## config.mk

```make
export PLATFORM = ihp-sg13g2
export DESIGN_NAME = reg_serial_reader
export DESIGN_NICKNAME = d
export VERILOG_FILES = /design/src/rtl/reg_serial_reader.sv
export SDC_FILE = /design/constraint.sdc
export NUM_CORES = 1
export LEC_CHECK = 0
export BUFFER_PORTS_ARGS = -buffer_cell sg13g2_buf_2
export CAP_MARGIN = 25
export CORE_UTILIZATION = 35
export CTS_BUF_LIST = sg13g2_buf_4 sg13g2_buf_8
export CTS_CLUSTER_SIZE = 8
export DETAILED_ROUTE_END_ITERATION = 16
export GPL_ROUTABILITY_DRIVEN = 1
export GPL_TIMING_DRIVEN = 0
export HOLD_SLACK_MARGIN = 0.08
export PLACE_DENSITY = 0.61
export SETUP_SLACK_MARGIN = 0.3
export SYNTH_ARGS = -nofsm -noshare
export SYNTH_HDL_FRONTEND = slang
export SYNTH_SLANG_ARGS = --single-unit
export TNS_END_PERCENT = 100
```

## constraint.sdc

```tcl
create_clock -name clk -period 1.02 [get_ports clk]
set_input_delay 0.306 -clock clk [delete_from_list [all_inputs] [get_ports clk]]
set_output_delay 0.306 -clock clk [all_outputs]
set_load 0.01 [all_outputs]
```

## src/rtl/reg_serial_reader.sv

```systemverilog
// Parallel-to-serial register reader: snapshots din on an accepted start and
// emits it LSB first, one bit per cycle, followed by a single done cycle.
module reg_serial_reader #(
  parameter int WIDTH = 16
) (
  input  logic             clk,
  input  logic             rst,
  input  logic             start,
  input  logic [WIDTH-1:0] din,
  output logic             sout,
  output logic             sout_valid,
  output logic             busy,
  output logic             done
);

  localparam int CW = $clog2(WIDTH + 1);
  localparam logic [CW-1:0] LAST = CW'(WIDTH - 1);

  typedef enum logic [1:0] {IDLE, SHIFT, DONE} state_t;

  state_t          state;
  logic [WIDTH-1:0] shreg;
  logic [CW-1:0]    cnt;

  // Bit 0 goes straight to sout at the accepting edge, so the shift register
  // holds the remaining bits already aligned for the next SHIFT edge.
  always_ff @(posedge clk or negedge rst) begin
    if (!rst) begin
      state      <= IDLE;
      shreg      <= '0;
      cnt        <= '0;
      sout       <= 1'b0;
      sout_valid <= 1'b0;
      busy       <= 1'b0;
      done       <= 1'b0;
    end else begin
      case (state)
        IDLE, DONE: begin
          done <= 1'b0;
          if (start) begin
            state      <= SHIFT;
            shreg      <= din >> 1;
            cnt        <= '0;
            sout       <= din[0];
            sout_valid <= 1'b1;
            busy       <= 1'b1;
          end else begin
            state      <= IDLE;
            sout       <= 1'b0;
            sout_valid <= 1'b0;
            busy       <= 1'b0;
          end
        end
        SHIFT: begin
          cnt <= cnt + 1'b1;
          if (cnt == LAST) begin
            state      <= DONE;
            sout       <= 1'b0;
            sout_valid <= 1'b0;
            busy       <= 1'b0;
            done       <= 1'b1;
          end else begin
            shreg <= shreg >> 1;
            sout  <= shreg[0];
          end
        end
        default: begin
          state      <= IDLE;
          sout       <= 1'b0;
          sout_valid <= 1'b0;
          busy       <= 1'b0;
          done       <= 1'b0;
        end
      endcase
    end
  end

endmodule

```

## ihp-sg13g2_excerpts/config.mk

```make
# Some lines of ihp-sg13g2/config.mk
# A value set with ?= is a default, which the design's own settings replace.
export DONT_USE_CELLS += \
sg13g2_lgcp_1 \
sg13g2_sighold \
sg13g2_slgcp_1 \
sg13g2_dfrbp_2
export MIN_ROUTING_LAYER    ?= Metal2
export MAX_ROUTING_LAYER    ?= Metal5
```

## ihp-sg13g2_excerpts/tech.lef

```lef
# Some lines of ihp-sg13g2/lef/sg13g2_tech.lef
LAYER Metal1
  TYPE ROUTING ;
  DIRECTION HORIZONTAL ;
  PITCH 0.42 ;
  WIDTH 0.16 ;
END Metal1
LAYER Metal2
  TYPE ROUTING ;
  DIRECTION VERTICAL ;
  PITCH 0.48 ;
  WIDTH 0.20 ;
END Metal2
LAYER Metal3
  TYPE ROUTING ;
  DIRECTION HORIZONTAL ;
  PITCH 0.42 ;
  WIDTH 0.20 ;
END Metal3
LAYER Metal4
  TYPE ROUTING ;
  DIRECTION VERTICAL ;
  PITCH 0.48 ;
  WIDTH 0.20 ;
END Metal4
LAYER Metal5
  TYPE ROUTING ;
  DIRECTION HORIZONTAL ;
  PITCH 0.42 ;
  WIDTH 0.20 ;
END Metal5
# Some lines of ihp-sg13g2/lef/sg13g2_stdcell.lef
SITE CoreSite
  CLASS CORE ;
  SIZE 0.48 BY 3.78 ;
END CoreSite
```

## ihp-sg13g2_excerpts/setRC.tcl

```tcl
# Some lines of ihp-sg13g2/setRC.tcl
# Resistance in kohm and capacitance in pF, per um of wire. Final timing uses extracted values instead.
set_layer_rc -layer Metal2 -resistance 2.53519E-03 -capacitance 1.69121E-04
set_layer_rc -layer Metal3 -resistance 1.54329E-03 -capacitance 1.82832E-04
set_layer_rc -layer Metal4 -resistance 6.31424E-04 -capacitance 1.66454E-04
set_layer_rc -layer Metal5 -resistance 6.84051E-04 -capacitance 8.57431E-05
set_wire_rc -signal -resistance 2.07259E-03 -capacitance 1.73072E-04
set_wire_rc -clock -resistance 2.48603E-03 -capacitance 1.44812E-04
```

## ihp-sg13g2_excerpts/cells.lib

```liberty
/* An excerpt, not the whole library; the values are those that the flow read. Cells: for some kinds
   of gate, the type with the most instances after synthesis (run 1). Some cells of the worst setup
   path after synthesis (run 1) are included. Some of that path's arcs have their delay table, with
   only the index points near the path's slews and loads. Of an arc's conditions, only those that
   set its delay on the path are kept. The other tables are samples, cut to their first index
   points. Everything else is left out. */
/* ihp-sg13g2/lib/sg13g2_stdcell_typ_1p20V_25C.lib */
library (sg13g2_stdcell_typ_1p20V_25C) {
  delay_model : table_lookup;
  capacitive_load_unit (1,pf);
  leakage_power_unit : "1pW";
  time_unit : "1ns";
  voltage_unit : "1V";
  nom_temperature : 25;
  nom_voltage : 1.2;
  operating_conditions (sg13g2_stdcell_typ_1p20V_25C) {
    process : 1;
    temperature : 25;
    voltage : 1.2;
  }
  power_lut_template (POWER_7x7ds1) {
    variable_1 : input_transition_time;
    variable_2 : total_output_net_capacitance;
  }
  lu_table_template (TIMING_DELAY_7x7ds1) {
    variable_1 : input_net_transition;
    variable_2 : total_output_net_capacitance;
  }
  power_lut_template (passive_POWER_7x1ds1) {
    variable_1 : input_transition_time;
  }
  cell (sg13g2_a221oi_1) {
    area : 14.5152;
    cell_leakage_power : 157.856;
    pin (Y) {
      direction : "output";
      function : "!((A1*A2)+(B1*B2)+C1)";
      timing () {
        related_pin : "B1";
        timing_sense : negative_unate;
        timing_type : combinational;
        when : "(A1 * !A2 * B2 * !C1)";
        cell_fall (TIMING_DELAY_7x7ds1) {
          index_1 ("0.0186, 0.0966");
          index_2 ("0.001, 0.0234, 0.039");
          values ( \
            "0.0456987, 0.140543, 0.204977", \
            "0.0772352, 0.182867, 0.247744" \
          );
        }
      }
      internal_power () {
        related_pin : "C1";
        rise_power (POWER_7x7ds1) {
          index_1 ("0.0186, 0.0966, 0.174");
          index_2 ("0.001, 0.0234");
          values ( \
            "0.00379407, 0.00411218", \
            "0.0036482, 0.00386888", \
            "0.00378523, 0.00387392" \
          );
        }
      }
    }
    pin (A1) {
      direction : "input";
      capacitance : 0.00296655;
      rise_capacitance : 0.00294125;
      fall_capacitance : 0.00299185;
    }
    pin (A2) {
      direction : "input";
      capacitance : 0.00300247;
      rise_capacitance : 0.00305076;
      fall_capacitance : 0.00295419;
    }
    pin (B1) {
      direction : "input";
      capacitance : 0.00292453;
      rise_capacitance : 0.00291621;
      fall_capacitance : 0.00293285;
    }
    pin (B2) {
      direction : "input";
      capacitance : 0.00302059;
      rise_capacitance : 0.00308525;
      fall_capacitance : 0.00295594;
    }
    pin (C1) {
      direction : "input";
      capacitance : 0.0028559;
      rise_capacitance : 0.00293337;
      fall_capacitance : 0.00277843;
    }
  }
  cell (sg13g2_and4_1) {
    area : 14.5152;
    pin (X) {
      direction : "output";
      function : "(A*B*C*D)";
      timing () {
        related_pin : "B";
        timing_sense : positive_unate;
        timing_type : combinational;
        cell_rise (TIMING_DELAY_7x7ds1) {
          index_1 ("0.0186, 0.0966");
          index_2 ("0.001, 0.0234");
          values ( \
            "0.127583, 0.210797", \
            "0.157046, 0.240545" \
          );
        }
      }
    }
    pin (A) {
      direction : "input";
      capacitance : 0.00236977;
      rise_capacitance : 0.0023564;
      fall_capacitance : 0.00238314;
    }
    pin (B) {
      direction : "input";
      capacitance : 0.00249579;
      rise_capacitance : 0.00253026;
      fall_capacitance : 0.00246131;
    }
    pin (C) {
      direction : "input";
      capacitance : 0.00249119;
      rise_capacitance : 0.00253497;
      fall_capacitance : 0.00244741;
    }
    pin (D) {
      direction : "input";
      capacitance : 0.00249915;
      rise_capacitance : 0.00255237;
      fall_capacitance : 0.00244592;
    }
  }
  cell (sg13g2_buf_8) {
    area : 23.5872;
    pin (X) {
      direction : "output";
      function : "A";
      timing () {
        related_pin : "A";
        timing_sense : positive_unate;
        timing_type : combinational;
        cell_rise (TIMING_DELAY_7x7ds1) {
          index_1 ("0.0966, 0.174, 0.3294");
          index_2 ("0.001, 0.1872");
          values ( \
            "0.0936785, 0.167695", \
            "0.118276, 0.194256", \
            "0.153844, 0.234287" \
          );
        }
      }
    }
    pin (A) {
      direction : "input";
      capacitance : 0.00856578;
      rise_capacitance : 0.00870885;
      fall_capacitance : 0.00842272;
    }
  }
  cell (sg13g2_dfrbpq_1) {
    area : 48.9888;
    cell_leakage_power : 510.516;
    pin (Q) {
      direction : "output";
      function : "IQ";
      timing () {
        related_pin : "CLK";
        timing_sense : non_unate;
        timing_type : rising_edge;
        cell_rise (TIMING_DELAY_7x7ds1) {
          index_1 ("0.0186, 0.0966");
          index_2 ("0.001, 0.0234");
          values ( \
            "0.156312, 0.221556", \
            "0.193883, 0.259702" \
          );
        }
      }
    }
    pin (CLK) {
      direction : "input";
      capacitance : 0.00276968;
      rise_capacitance : 0.00296935;
      fall_capacitance : 0.00253673;
      internal_power () {
        rise_power (passive_POWER_7x1ds1) {
          index_1 ("0.0186, 0.0966, 0.174");
          values ( \
            "0.0110468, 0.0106605, 0.0106869" \
          );
        }
      }
    }
    pin (D) {
      direction : "input";
      capacitance : 0.00141962;
      rise_capacitance : 0.00140953;
      fall_capacitance : 0.00142972;
    }
    pin (RESET_B) {
      direction : "input";
      capacitance : 0.00508666;
      rise_capacitance : 0.00509659;
      fall_capacitance : 0.00507838;
    }
    ff (IQ,IQN) {
      clear : "RESET_B'";
      clocked_on : "CLK";
      next_state : "D";
    }
  }
  cell (sg13g2_inv_1) {
    area : 5.4432;
    cell_leakage_power : 63.0032;
    pin (Y) {
      direction : "output";
      function : "!(A)";
    }
    pin (A) {
      direction : "input";
      capacitance : 0.00286745;
      rise_capacitance : 0.0029192;
      fall_capacitance : 0.00281571;
    }
  }
  cell (sg13g2_nor2_1) {
    area : 7.2576;
    cell_leakage_power : 82.9235;
    pin (Y) {
      direction : "output";
      function : "!(A+B)";
    }
    pin (A) {
      direction : "input";
      capacitance : 0.00304068;
      rise_capacitance : 0.00301218;
      fall_capacitance : 0.00306918;
    }
    pin (B) {
      direction : "input";
      capacitance : 0.00291906;
      rise_capacitance : 0.00299277;
      fall_capacitance : 0.00284534;
    }
  }
  cell (sg13g2_nor2_2) {
    area : 10.8864;
    pin (Y) {
      direction : "output";
      function : "!(A+B)";
      timing () {
        related_pin : "A";
        timing_sense : negative_unate;
        timing_type : combinational;
        cell_rise (TIMING_DELAY_7x7ds1) {
          index_1 ("0.0186, 0.0966, 0.174");
          index_2 ("0.001, 0.0234");
          values ( \
            "0.0393946, 0.106203", \
            "0.0627281, 0.136898", \
            "0.0745904, 0.16073" \
          );
        }
      }
    }
    pin (A) {
      direction : "input";
      capacitance : 0.00580332;
      rise_capacitance : 0.0057576;
      fall_capacitance : 0.00584904;
    }
    pin (B) {
      direction : "input";
      capacitance : 0.00560432;
      rise_capacitance : 0.00575112;
      fall_capacitance : 0.00545751;
    }
  }
}
```

* Use of the excerpt's cells after synthesis (run 1)
** Instances and area
- dfrbpq_1 :: count 23, area of all instances 1126.7 µm²
- nor2_1 :: count 18, area of all instances 130.6 µm²
- inv_1 :: count 18, area of all instances 98.0 µm²
- a221oi_1 :: count 14, area of all instances 203.2 µm²
- buf_8 :: count 1, area of all instances 23.6 µm²
- and4_1 :: count 1, area of all instances 14.5 µm²
- nor2_2 :: count 1, area of all instances 10.9 µm²
- types not in the excerpt (15) :: count 26, area of all instances 255.8 µm²
- total :: count 102, area of all instances 1863.4 µm²

* Cell delays on the worst setup path before layout (run 1)
Ideal clock, no wire load.
** Start of the path
- Path type :: register to register
- Launch clock arrival :: 0.0000 ns
** Arc by arc
- dfrbpq_1 :: arc CLK -> Q, edges rise -> rise, slew at the input 0.0000 ns, output load 0.0186 pF, arc delay 0.1985 ns
- and4_1 :: arc B -> X, edges rise -> rise, slew at the input 0.0848 ns, output load 0.0062 pF, arc delay 0.1718 ns
- a21oi_2 :: arc A2 -> Y, edges rise -> fall, slew at the input 0.0515 ns, output load 0.0262 pF, arc delay 0.1083 ns
- nor2_2 :: arc A -> Y, edges fall -> rise, slew at the input 0.0961 ns, output load 0.0233 pF, arc delay 0.1363 ns
- buf_8 :: arc A -> X, edges rise -> rise, slew at the input 0.1162 ns, output load 0.0292 pF, arc delay 0.1112 ns
- a221oi_1 :: arc B1 -> Y, edges rise -> fall, slew at the input 0.0323 ns, output load 0.0014 pF, arc delay 0.0531 ns
** At the end point
- Arrival :: 0.7793 ns
- Required time :: 0.8872 ns
- Path slack :: 0.1079 ns

==> results of run 1 <==
## cells in the final DEF (no fill, tap or decap), drive strengths merged
| cell type | n |
|---|---|
| nor2b | 2 |
| nor3 | 1 |
| a22oi | 1 |
| a221oi | 14 |
| nand2 | 4 |
| and4 | 1 |
| a21oi | 2 |
| dfrbpq | 23 |
| buf | 57 |
| o21ai | 6 |
| nand3 | 1 |
| xor2 | 1 |
| a21o | 1 |
| nand2b | 3 |
| nand4 | 1 |
| nor2 | 19 |
| inv | 21 |
## logic make-up after synthesis
| group | Yosys count | share of synthesized area, % |
|---|---|---|
| and+or+nand+nor | 32 | 14.6 |
| DFF | 23 | 60.5 |
| AOI/OAI and AO/OA | 24 | 16.4 |
| buffers and inverters | 22 | 7.79 |
| xor gates and xnor gates | 1 | 0.779 |
## flip-flops by register name, summed over array words and instances (netlist names)
| name | flops |
|---|---|
| shreg | 15 |
| cnt | 5 |
| done | 1 |
| sout | 1 |
| state | 1 |
## worst max-delay path, stage by stage, from the launching register on
cell and delay, ns:
dfrbpq_2 0.19, and4_1 0.17, a21oi_2 0.09, buf_2 0.11, buf_8 0.08, buf_1 0.07, o21ai_1 0.10
## layer usage
metal	global-route usage, %	vias to the layer above	routed length, um
Metal1	-	479	-
Metal2	12.2	398	1940
Metal3	7.72	9	1660
Metal4	0	0	42
Metal5	0	-	0
## what timing repair did
action                                 CTS  global route
endpoints found under the hold margin    0             0
setup buffers                           16             3
setup endpoints to repair               42            27
pin swaps                               14             8
resized for setup                       17             5
hold buffers                             0             0
## worst paths after layout
check | end | slack (ns) | from
worst min-delay path | shreg[4] | 0.29 | din[5]
max in group asynchronous | cnt[4] | 0.37 | rst
worst max register to register | shreg[14] | 0.08 | cnt[0]
worst min register to register | shreg[3] | 0.31 | shreg[3]
worst max-delay path | shreg[14] | 0.08 | cnt[0]
min in group asynchronous | cnt[2] | 0.44 | rst
## power by group
part	switching, W	total (W)	internal (W)
Clock	0.000201	0.000390	0.000190
Sequential	0.0000910	0.00190	0.00181
Combinational	0.000597	0.00129	0.000697
Total	0.000889	0.00358	0.00269
## layout make-up
| cell class | count | area [sq um] | area share (%) |
|---|---|---|---|
| sequential | 23 | 1140 | 45.6 |
| multi-input combinational | 57 | 602 | 24.1 |
| timing repair buffer | 48 | 515 | 20.7 |
| inverter | 18 | 103 | 4.15 |
| clock buffer | 5 | 72.6 | 2.91 |
| buffer | 4 | 47.2 | 1.89 |
| clock inverter | 3 | 16.3 | 0.655 |
## per-stage QoR
| step | area, sq um | std cells | hold WS (ns) | utilization (%) | power (W) |
|---|---|---|---|---|---|
| 2_1_floorplan | 1880 | 102 | 0.244 | - | 0.00253 |
| 3_3_place_gp | 2080 | 124 | 0.255 | 42.1 | 0.00274 |
| 3_5_place_dp | 2130 | 131 | 0.274 | 43.1 | 0.00281 |
| 4_1_cts | 2430 | 155 | 0.272 | 49.3 | 0.00347 |
| 5_1_grt | 2490 | 158 | 0.278 | 50.6 | 0.00379 |
| 6_report | 2490 | 158 | 0.289 | 50.6 | 0.00358 |
==> flow_summary.json, run 1 <==
{
  "seq_area_frac_synth_pct": 60.5,
  "yosysWarnings": 1,
  "row_count": 18,
  "port_buffers": 22,
  "crit_arrival_ns": 1.00,
  "grt_util_all_layers_pct": 4.84,
  "vias": 886,
  "slew_viol_final": 0,
  "max-clock-path-buffers": 2,
  "synth.most_common_cell": "dfrbpq_1",
  "cp_max_fo": 8,
  "status": "completed",
  "synth_area_leaders": "dfrbpq_1 60%, a221oi_1 11%, nor2_1 7.0%",
  "synthFlopType": "dfrbpq_1",
  "worstMarginPinSlew_ns": 0.164,
  "cts_buffers": 5,
  "cts_tree": "built",
  "fin_nets": 176,
  "start_util_pct": 37.8,
  "setup_slack_ns": 0.0780,
  "hpwl_um": 2520,
  "critPathRequiredTime_ns": 1.08,
  "fill_cells": 298,
  "period_needed_ns": 0.942,
  "timing.final.crit_share_pct": 92.3,
  "core_area_sq_um": 4930,
  "relSlewSlack_pct": 93.5,
  "place.gp.congestion": 0.509,
  "hold_class": "in -> reg",
  "synth_common_cells": "23 x dfrbpq_1, 18 x inv_1, 18 x nor2_1",
  "diodes": 0,
  "p_leak_nw": 166,
  "synth.cell_area_sq_um": 1860,
  "dieArea_sq_um": 11700,
  "drc": 0,
  "fmax_mhz": 1060,
  "reg2reg_depth": 6,
  "ys_seq_elements": 23,
  "setup_viol": 0,
  "powerDensity_nw_per_um2": 1440,
  "tap_cells": 0,
  "pin_count": 23,
  "antenna_found_initial": 0,
  "cts_root_buffer": "buf_4",
  "synthDistinctLibCells": 22,
  "hold_depth": 3,
  "synth_fp_nets": 121,
  "overflow": 0,
  "peakVddDrop_mv": 8.92,
  "hold_viol": 0,
  "drt_iter0_drc": 84,
  "grt_pass1_vias": 965,
  "tns_ns": 0,
  "skew_ns": 0.00508,
  "syn-instance-count": 102,
  "post_drt_via_cell_ratio": 5.61,
  "fp.dieH_um": 108,
  "critPathLaunchType": "flip-flop",
  "synth.avg_cell_area_sq_um": 18.3,
  "netlist.area_leader.share_pct": 60.5,
  "clk_pin_slew_worst_paths_ns": 0.05,
  "cap_violations": 0,
  "crit_type": "reg -> reg",
  "worst_setup_path_end_kind": "flip-flop",
  "synth_area_leader_cell": "dfrbpq_1",
  "layout-drive-gt1-share_pct": 34.8,
  "clk_latency_ns": 0.19,
  "dp_slack_ns": -0.231,
  "wl_per_cell_um": 23.0,
  "area_growth_syn_to_layout_pct": 33.9,
  "clock-sinks": 23,
  "drv_fanout": 0,
  "h-tree-depth": 2,
  "drt_pass1_iterations": 4,
  "grt_max_degree": 9,
  "rsz0062_at_grt": "yes",
  "fp.dieW_um": 108,
  "grt_pass1_wl_um": 5960,
  "ant_nets": 0,
  "routed_wl_um": 3640
}
(Power assumes the default switching activity.)
==> run 2: changes to the inputs <==
Settings changed: PLACE_DENSITY 0.61 to 0.63.
==> run 2 against run 1 <==
Global-route usage down 0.28 points. Largest cell class unchanged. Via count up 1.2%. Sequential share of layout area up 0.50 points. Utilization down 0.55 points. Critical path type unchanged. Sequential cell count unchanged. Clock power down 2%. Die area unchanged. Highest routed layer unchanged. Worst hold slack worse by 0.0072 ns. Clock-buffer cell count unchanged. Clock skew up 0.0019 ns. Fmax up 1.5%.
==> flow_summary.json, run 2 (synthesis results as in run 1) <==
{
  "setup_slack_ns": 0.0920,
  "cp_max_fo": 3,
  "dp_slack_ns": -0.219,
  "grt_pass1_vias": 943,
  "wl_per_cell_um": 22.9,
  "cap_violations": 0,
  "overflow": 0,
  "drt-metal2-wl_um": 1870,
  "seq_power_share_pct": 53.7,
  "setup_viol": 0,
  "crit_arrival_ns": 0.98,
  "dpl_cell_area_sq_um": 2130,
  "hold_class": "reg -> reg",
  "path_buf_inv": 2,
  "crit_chain": "and4_1 > a21oi_2 > buf_2 > buf_1 > a221oi_1",
  "power_switching_w": 0.000877,
  "postLayoutCellArea_sq_um": 2470,
  "fp.dieW_um": 108,
  "grt_util_all_layers_pct": 4.56,
  "cts_hold_buf": 0,
  "mostFrequentLayoutCells": "28 x buf_2, 19 x inv_1, 17 x buf_1, 17 x dfrbpq_1, 16 x nor2_1",
  "r2r_setup_slack_ns": 0.09,
  "route.metal4.wl_um": 34,
  "timing.final.crit_share_pct": 91.0,
  "slew_viol_final": 0,
  "clk_latency_ns": 0.19,
  "layout_commonest_cell": "buf_2",
  "skew_ns": 0.00696,
  "vias": 897,
  "fp.dieH_um": 108,
  "top_layer": "Metal4",
  "worst_hold_slack_ns": 0.282,
  "intPower_w": 0.00266,
  "relSlewSlack_pct": 93.3,
  "antenna_found_initial": 0,
  "grt_pass1_wl_um": 5590,
  "hpwl_um": 2480,
  "start_util_pct": 37.8,
  "swShare_pct": 24.8,
  "rsz0062_at_grt": "yes",
  "slowest_stage": "dfrbpq_2",
  "critPathRequiredTime_ns": 1.07,
  "period_needed_ns": 0.928,
  "core_area_sq_um": 4930,
  "worst_setup_path_end_kind": "flip-flop",
  "tap_cells": 0,
  "fmax_mhz": 1080,
  "clock-sinks": 23,
  "port_buffers": 22,
  "reg2reg_depth": 5,
  "wl_metal3_um": 1660,
  "worstMarginPinSlew_ns": 0.167,
  "regMostFlops": "shreg",
  "crit_type": "reg -> reg",
  "cts_tree": "built",
  "top_regs": "shreg (15), cnt (5)",
  "hold_depth": 1,
  "p_leak_nw": 166,
  "max-clock-path-buffers": 2,
  "peakVddDrop_mv": 8.79,
  "pin_count": 23,
  "post_drt_via_cell_ratio": 5.75,
  "row_count": 18,
  "largest_reg_flops": 15,
  "drt_pass1_iterations": 4,
  "place.gp.congestion": 0.494,
  "clk_pin_slew_worst_paths_ns": 0.04,
  "drt_iter0_drc": 46,
  "routed_wl_um": 3570,
  "clock_power_share_pct": 10.8,
  "diodes": 0,
  "cts_root_buffer": "buf_4",
  "layout-drive-gt1-share_pct": 34.6,
  "grt_max_degree": 9,
  "drv_fanout": 0,
  "status": "completed",
  "dieArea_sq_um": 11700,
  "path_delay_family": "compound AO/OA/AOI/OAI gates",
  "cts_buffers": 5,
  "tns_ns": 0,
  "drc": 0,
  "startpoint": "cnt[3]",
  "ant_nets": 0,
  "fin_nets": 175,
  "worstHoldStart": "cnt[4]",
  "area_growth_syn_to_layout_pct": 32.4,
  "powerDensity_nw_per_um2": 1430,
  "h-tree-depth": 2,
  "timing.rr.start": "cnt[3]",
  "critPathLaunchType": "flip-flop",
  "comb_power_share_pct": 35.5,
  "hold_viol": 0,
  "max_stage_delay_ns": 0.19,
  "final_cells": 156,
  "cp_num_cells": 5,
  "dp_cells": 131
}
## run 2: cell types whose count changed in the layout (fill, tap and decap cells not counted)
cell / delta
nor2_2: +1
buf_4: -2
buf_1: +1
inv_2: +1
inv_4: -1
inv_1: -1
nor2_1: -1
## run 2: path summary, 6_finish.rpt
kind,end
max in group asynchronous,shreg[10]
setup / recovery,shreg[9]
hold reg to reg,done
setup reg to reg,shreg[9]
min in group asynchronous,cnt[1]
hold / removal,done
## run 2: layout make-up
type / instances / area [sq um]
fillers: 301 / 2460
repair buffers: 47 / 494
clock inverters: 2 / 10.9
clock buffers: 5 / 72.6
plain buffers: 4 / 47.2
flip-flops and latches: 23 / 1140
inverters: 18 / 99.8
multi-input cells: 57 / 606
## run 2: worst reg2reg max path, stage by stage (launching register included)
cell and delay [ns]:
dfrbpq_2 0.19, and4_1 0.18, a21oi_2 0.09, buf_2 0.11, buf_1 0.09, a221oi_1 0.14
## run 2: per-layer routing
layer   global-route usage (%)  vias to the layer above
Metal1                       -                      476
Metal2                    11.5                      411
Metal3                    7.24                       10
Metal4                       0                        0
Metal5                       0                        -
## run 2: timing repair
action / CTS / global route
pin swaps: 12 / 8
resized for setup: 16 / 6
setup endpoints to repair: 41 / 27
setup buffers: 15 / 3
## run 2: stage by stage
step           util [%]  total power (W)
5_1_grt            50.0          0.00374
3_3_place_gp       42.1          0.00274
3_5_place_dp       43.1          0.00280
4_1_cts            48.8          0.00343
6_report           50.0          0.00354
2_1_floorplan         -          0.00253
## run 2: power by group through the flow
stage	clock [W]	combinational (W)	sequential, W
after floorplan	0	0.000608	0.00192
after global placement	0	0.000802	0.00194
after detailed placement	0	0.000848	0.00195
after CTS	0.000389	0.00114	0.00190
after global routing	0.000433	0.00139	0.00192
final	0.000384	0.00126	0.00190
==> run 3: changes to the inputs <==
Settings changed: MAX_ROUTING_LAYER set to Metal4.
==> run 3 against run 2 <==
Combinational power is essentially flat. First-iteration DRC count increased by 11%. Critical path type unchanged. Critical path depth unchanged. Clock-buffer cell count is the same. Utilization grew 0.44 points. Sequential share of layout area shrank 0.40 points. Final cell count increased by 0.64%. Register-to-register slack is essentially flat. Worst hold slack lost 0.00079 ns. Via count is 1.1% lower. Total power up 1.2%.
==> flow_summary.json, run 3 (synthesis results as in run 1) <==
{
  "status": "completed",
  "largest_reg_flops": 15,
  "rsz0062_at_grt": "yes",
  "swShare_pct": 24.7,
  "fp.dieW_um": 108,
  "grt_util_all_layers_pct": 6.32,
  "top_regs": "shreg (15), cnt (5)",
  "relSlewSlack_pct": 93.7,
  "grt_max_degree": 9,
  "critPathLaunchType": "flip-flop",
  "cap_violations": 0,
  "start_util_pct": 37.8,
  "p_leak_nw": 165,
  "clk_pin_slew_worst_paths_ns": 0.04,
  "dieArea_sq_um": 11700,
  "max-clock-path-buffers": 2,
  "regMostFlops": "shreg",
  "hold_class": "reg -> reg",
  "worstMarginPinSlew_ns": 0.157,
  "layout_commonest_cell": "buf_2",
  "total_power_w": 0.00358,
  "vias": 887,
  "drc": 0,
  "layout-drive-gt1-share_pct": 33.8,
  "crit_type": "reg -> reg",
  "intPower_w": 0.00270,
  "pin_count": 23,
  "fp.dieH_um": 108,
  "critPathRequiredTime_ns": 1.07,
  "clock-sinks": 23,
  "port_buffers": 22,
  "mostFrequentLayoutCells": "27 x buf_2, 19 x inv_1, 18 x buf_1",
  "drv_fanout": 0,
  "final_cells": 157,
  "wl_per_cell_um": 22.4,
  "path_delay_family": "compound AO/OA/AOI/OAI gates",
  "comb_power_share_pct": 36.2,
  "antenna_found_initial": 0,
  "powerDensity_nw_per_um2": 1440,
  "slew_viol_final": 0,
  "drt_pass1_iterations": 4,
  "slowest_stage": "dfrbpq_2",
  "tap_cells": 0,
  "overflow": 0,
  "diodes": 0,
  "timing.final.crit_share_pct": 90.6,
  "fmax_mhz": 1080,
  "crit_arrival_ns": 0.97,
  "h-tree-depth": 2,
  "fin_nets": 176,
  "clock_power_share_pct": 10.7,
  "hpwl_um": 2480,
  "period_needed_ns": 0.924,
  "seq_power_share_pct": 53.1,
  "cts_tree": "built",
  "core_area_sq_um": 4930,
  "path_buf_inv": 2,
  "cts_buffers": 5,
  "max_stage_delay_ns": 0.19,
  "grt_pass1_vias": 955,
  "worst_setup_path_end_kind": "flip-flop",
  "cp_max_fo": 3,
  "hold_viol": 0,
  "clk_latency_ns": 0.20,
  "post_drt_via_cell_ratio": 5.65,
  "drt_iter0_drc": 51,
  "crit_chain": "and4_1 > a21oi_2 > buf_2 > buf_1 > a221oi_1",
  "peakVddDrop_mv": 8.73,
  "ant_nets": 0,
  "skew_ns": 0.00853,
  "cts_root_buffer": "buf_4",
  "power_switching_w": 0.000883,
  "grt_pass1_wl_um": 5570,
  "row_count": 18,
  "utilization_pct": 50.5,
  "area_growth_syn_to_layout_pct": 33.6,
  "setup_viol": 0,
  "place.gp.congestion": 0.612,
  "tns_ns": 0,
  "dp_cells": 131,
  "routed_wl_um": 3520
}
==> run 3: cell types whose count changed in the layout (fill, tap and decap cells not counted), sizes merged <==
cell and change:
buf +1
==> run 3: layer usage <==
metal | GRT usage [%] | part of all wire (%) | wire length [um] | up-vias
Metal1 | - | - | - | 478
Metal2 | 11.4 | 52 | 1830 | 403
Metal3 | 7.27 | 47 | 1670 | 6
Metal4 | 0 | 0.43 | 15 | 0
Metal5 | - | 0 | 0 | -
==> run 3: final cells by class <==
type                            instances  area (sq um)
Clock inverter                          2          10.9
Clock buffer                            5          72.6
Inverter                               18           103
Buffer                                  4          47.2
Multi-Input combinational cell         57           602
Fill cell                             300          2440
Timing Repair Buffer                   48           515
Sequential cell                        23          1140
==> run 3: power groups by stage <==
stage | Sequential [W] | Combinational (W) | Clock [W]
after CTS | 0.00190 | 0.00114 | 0.000389
after global placement | 0.00194 | 0.000802 | 0
after global routing | 0.00192 | 0.00142 | 0.000433
after detailed placement | 0.00195 | 0.000848 | 0
after floorplan | 0.00192 | 0.000608 | 0
final | 0.00190 | 0.00129 | 0.000385
==> run 3: path summary, 6_finish.rpt <==
kind	from	slack [ns]	to	cells past startpoint
hold / removal	cnt[4]	0.28	done	1
hold reg to reg	cnt[4]	0.28	done	1
max in group asynchronous	rst	0.35	shreg[10]	3
setup reg to reg	cnt[0]	0.1	shreg[9]	5
setup / recovery	cnt[0]	0.1	shreg[9]	5
min in group asynchronous	rst	0.45	cnt[1]	2
==> run 3: worst register-to-register path, stage delays in order, from the launching register on <==
cell,delay (ns)
dfrbpq_2,0.19
and4_1,0.17
a21oi_2,0.09
buf_2,0.11
buf_1,0.09
a221oi_1,0.14
==> run 3: what timing repair did <==
action,4_1_cts,5_1_grt
hold buffers,0,0
pin swaps,12,6
setup endpoints to repair,41,27
resized for setup,16,5
endpoints found under the hold margin,0,0
setup buffers,15,4
==> run 3: stage by stage <==
stage               hold WS (ns)  setup slack [ns]  cell area (sq um)
detailed placement         0.267            -0.219               2130
global route               0.273            0.0541               2490
CTS                        0.280            0.0959               2410
floorplan                  0.244             0.135               1880
global placement           0.254           -0.0452               2080
finish                     0.281            0.0964               2490
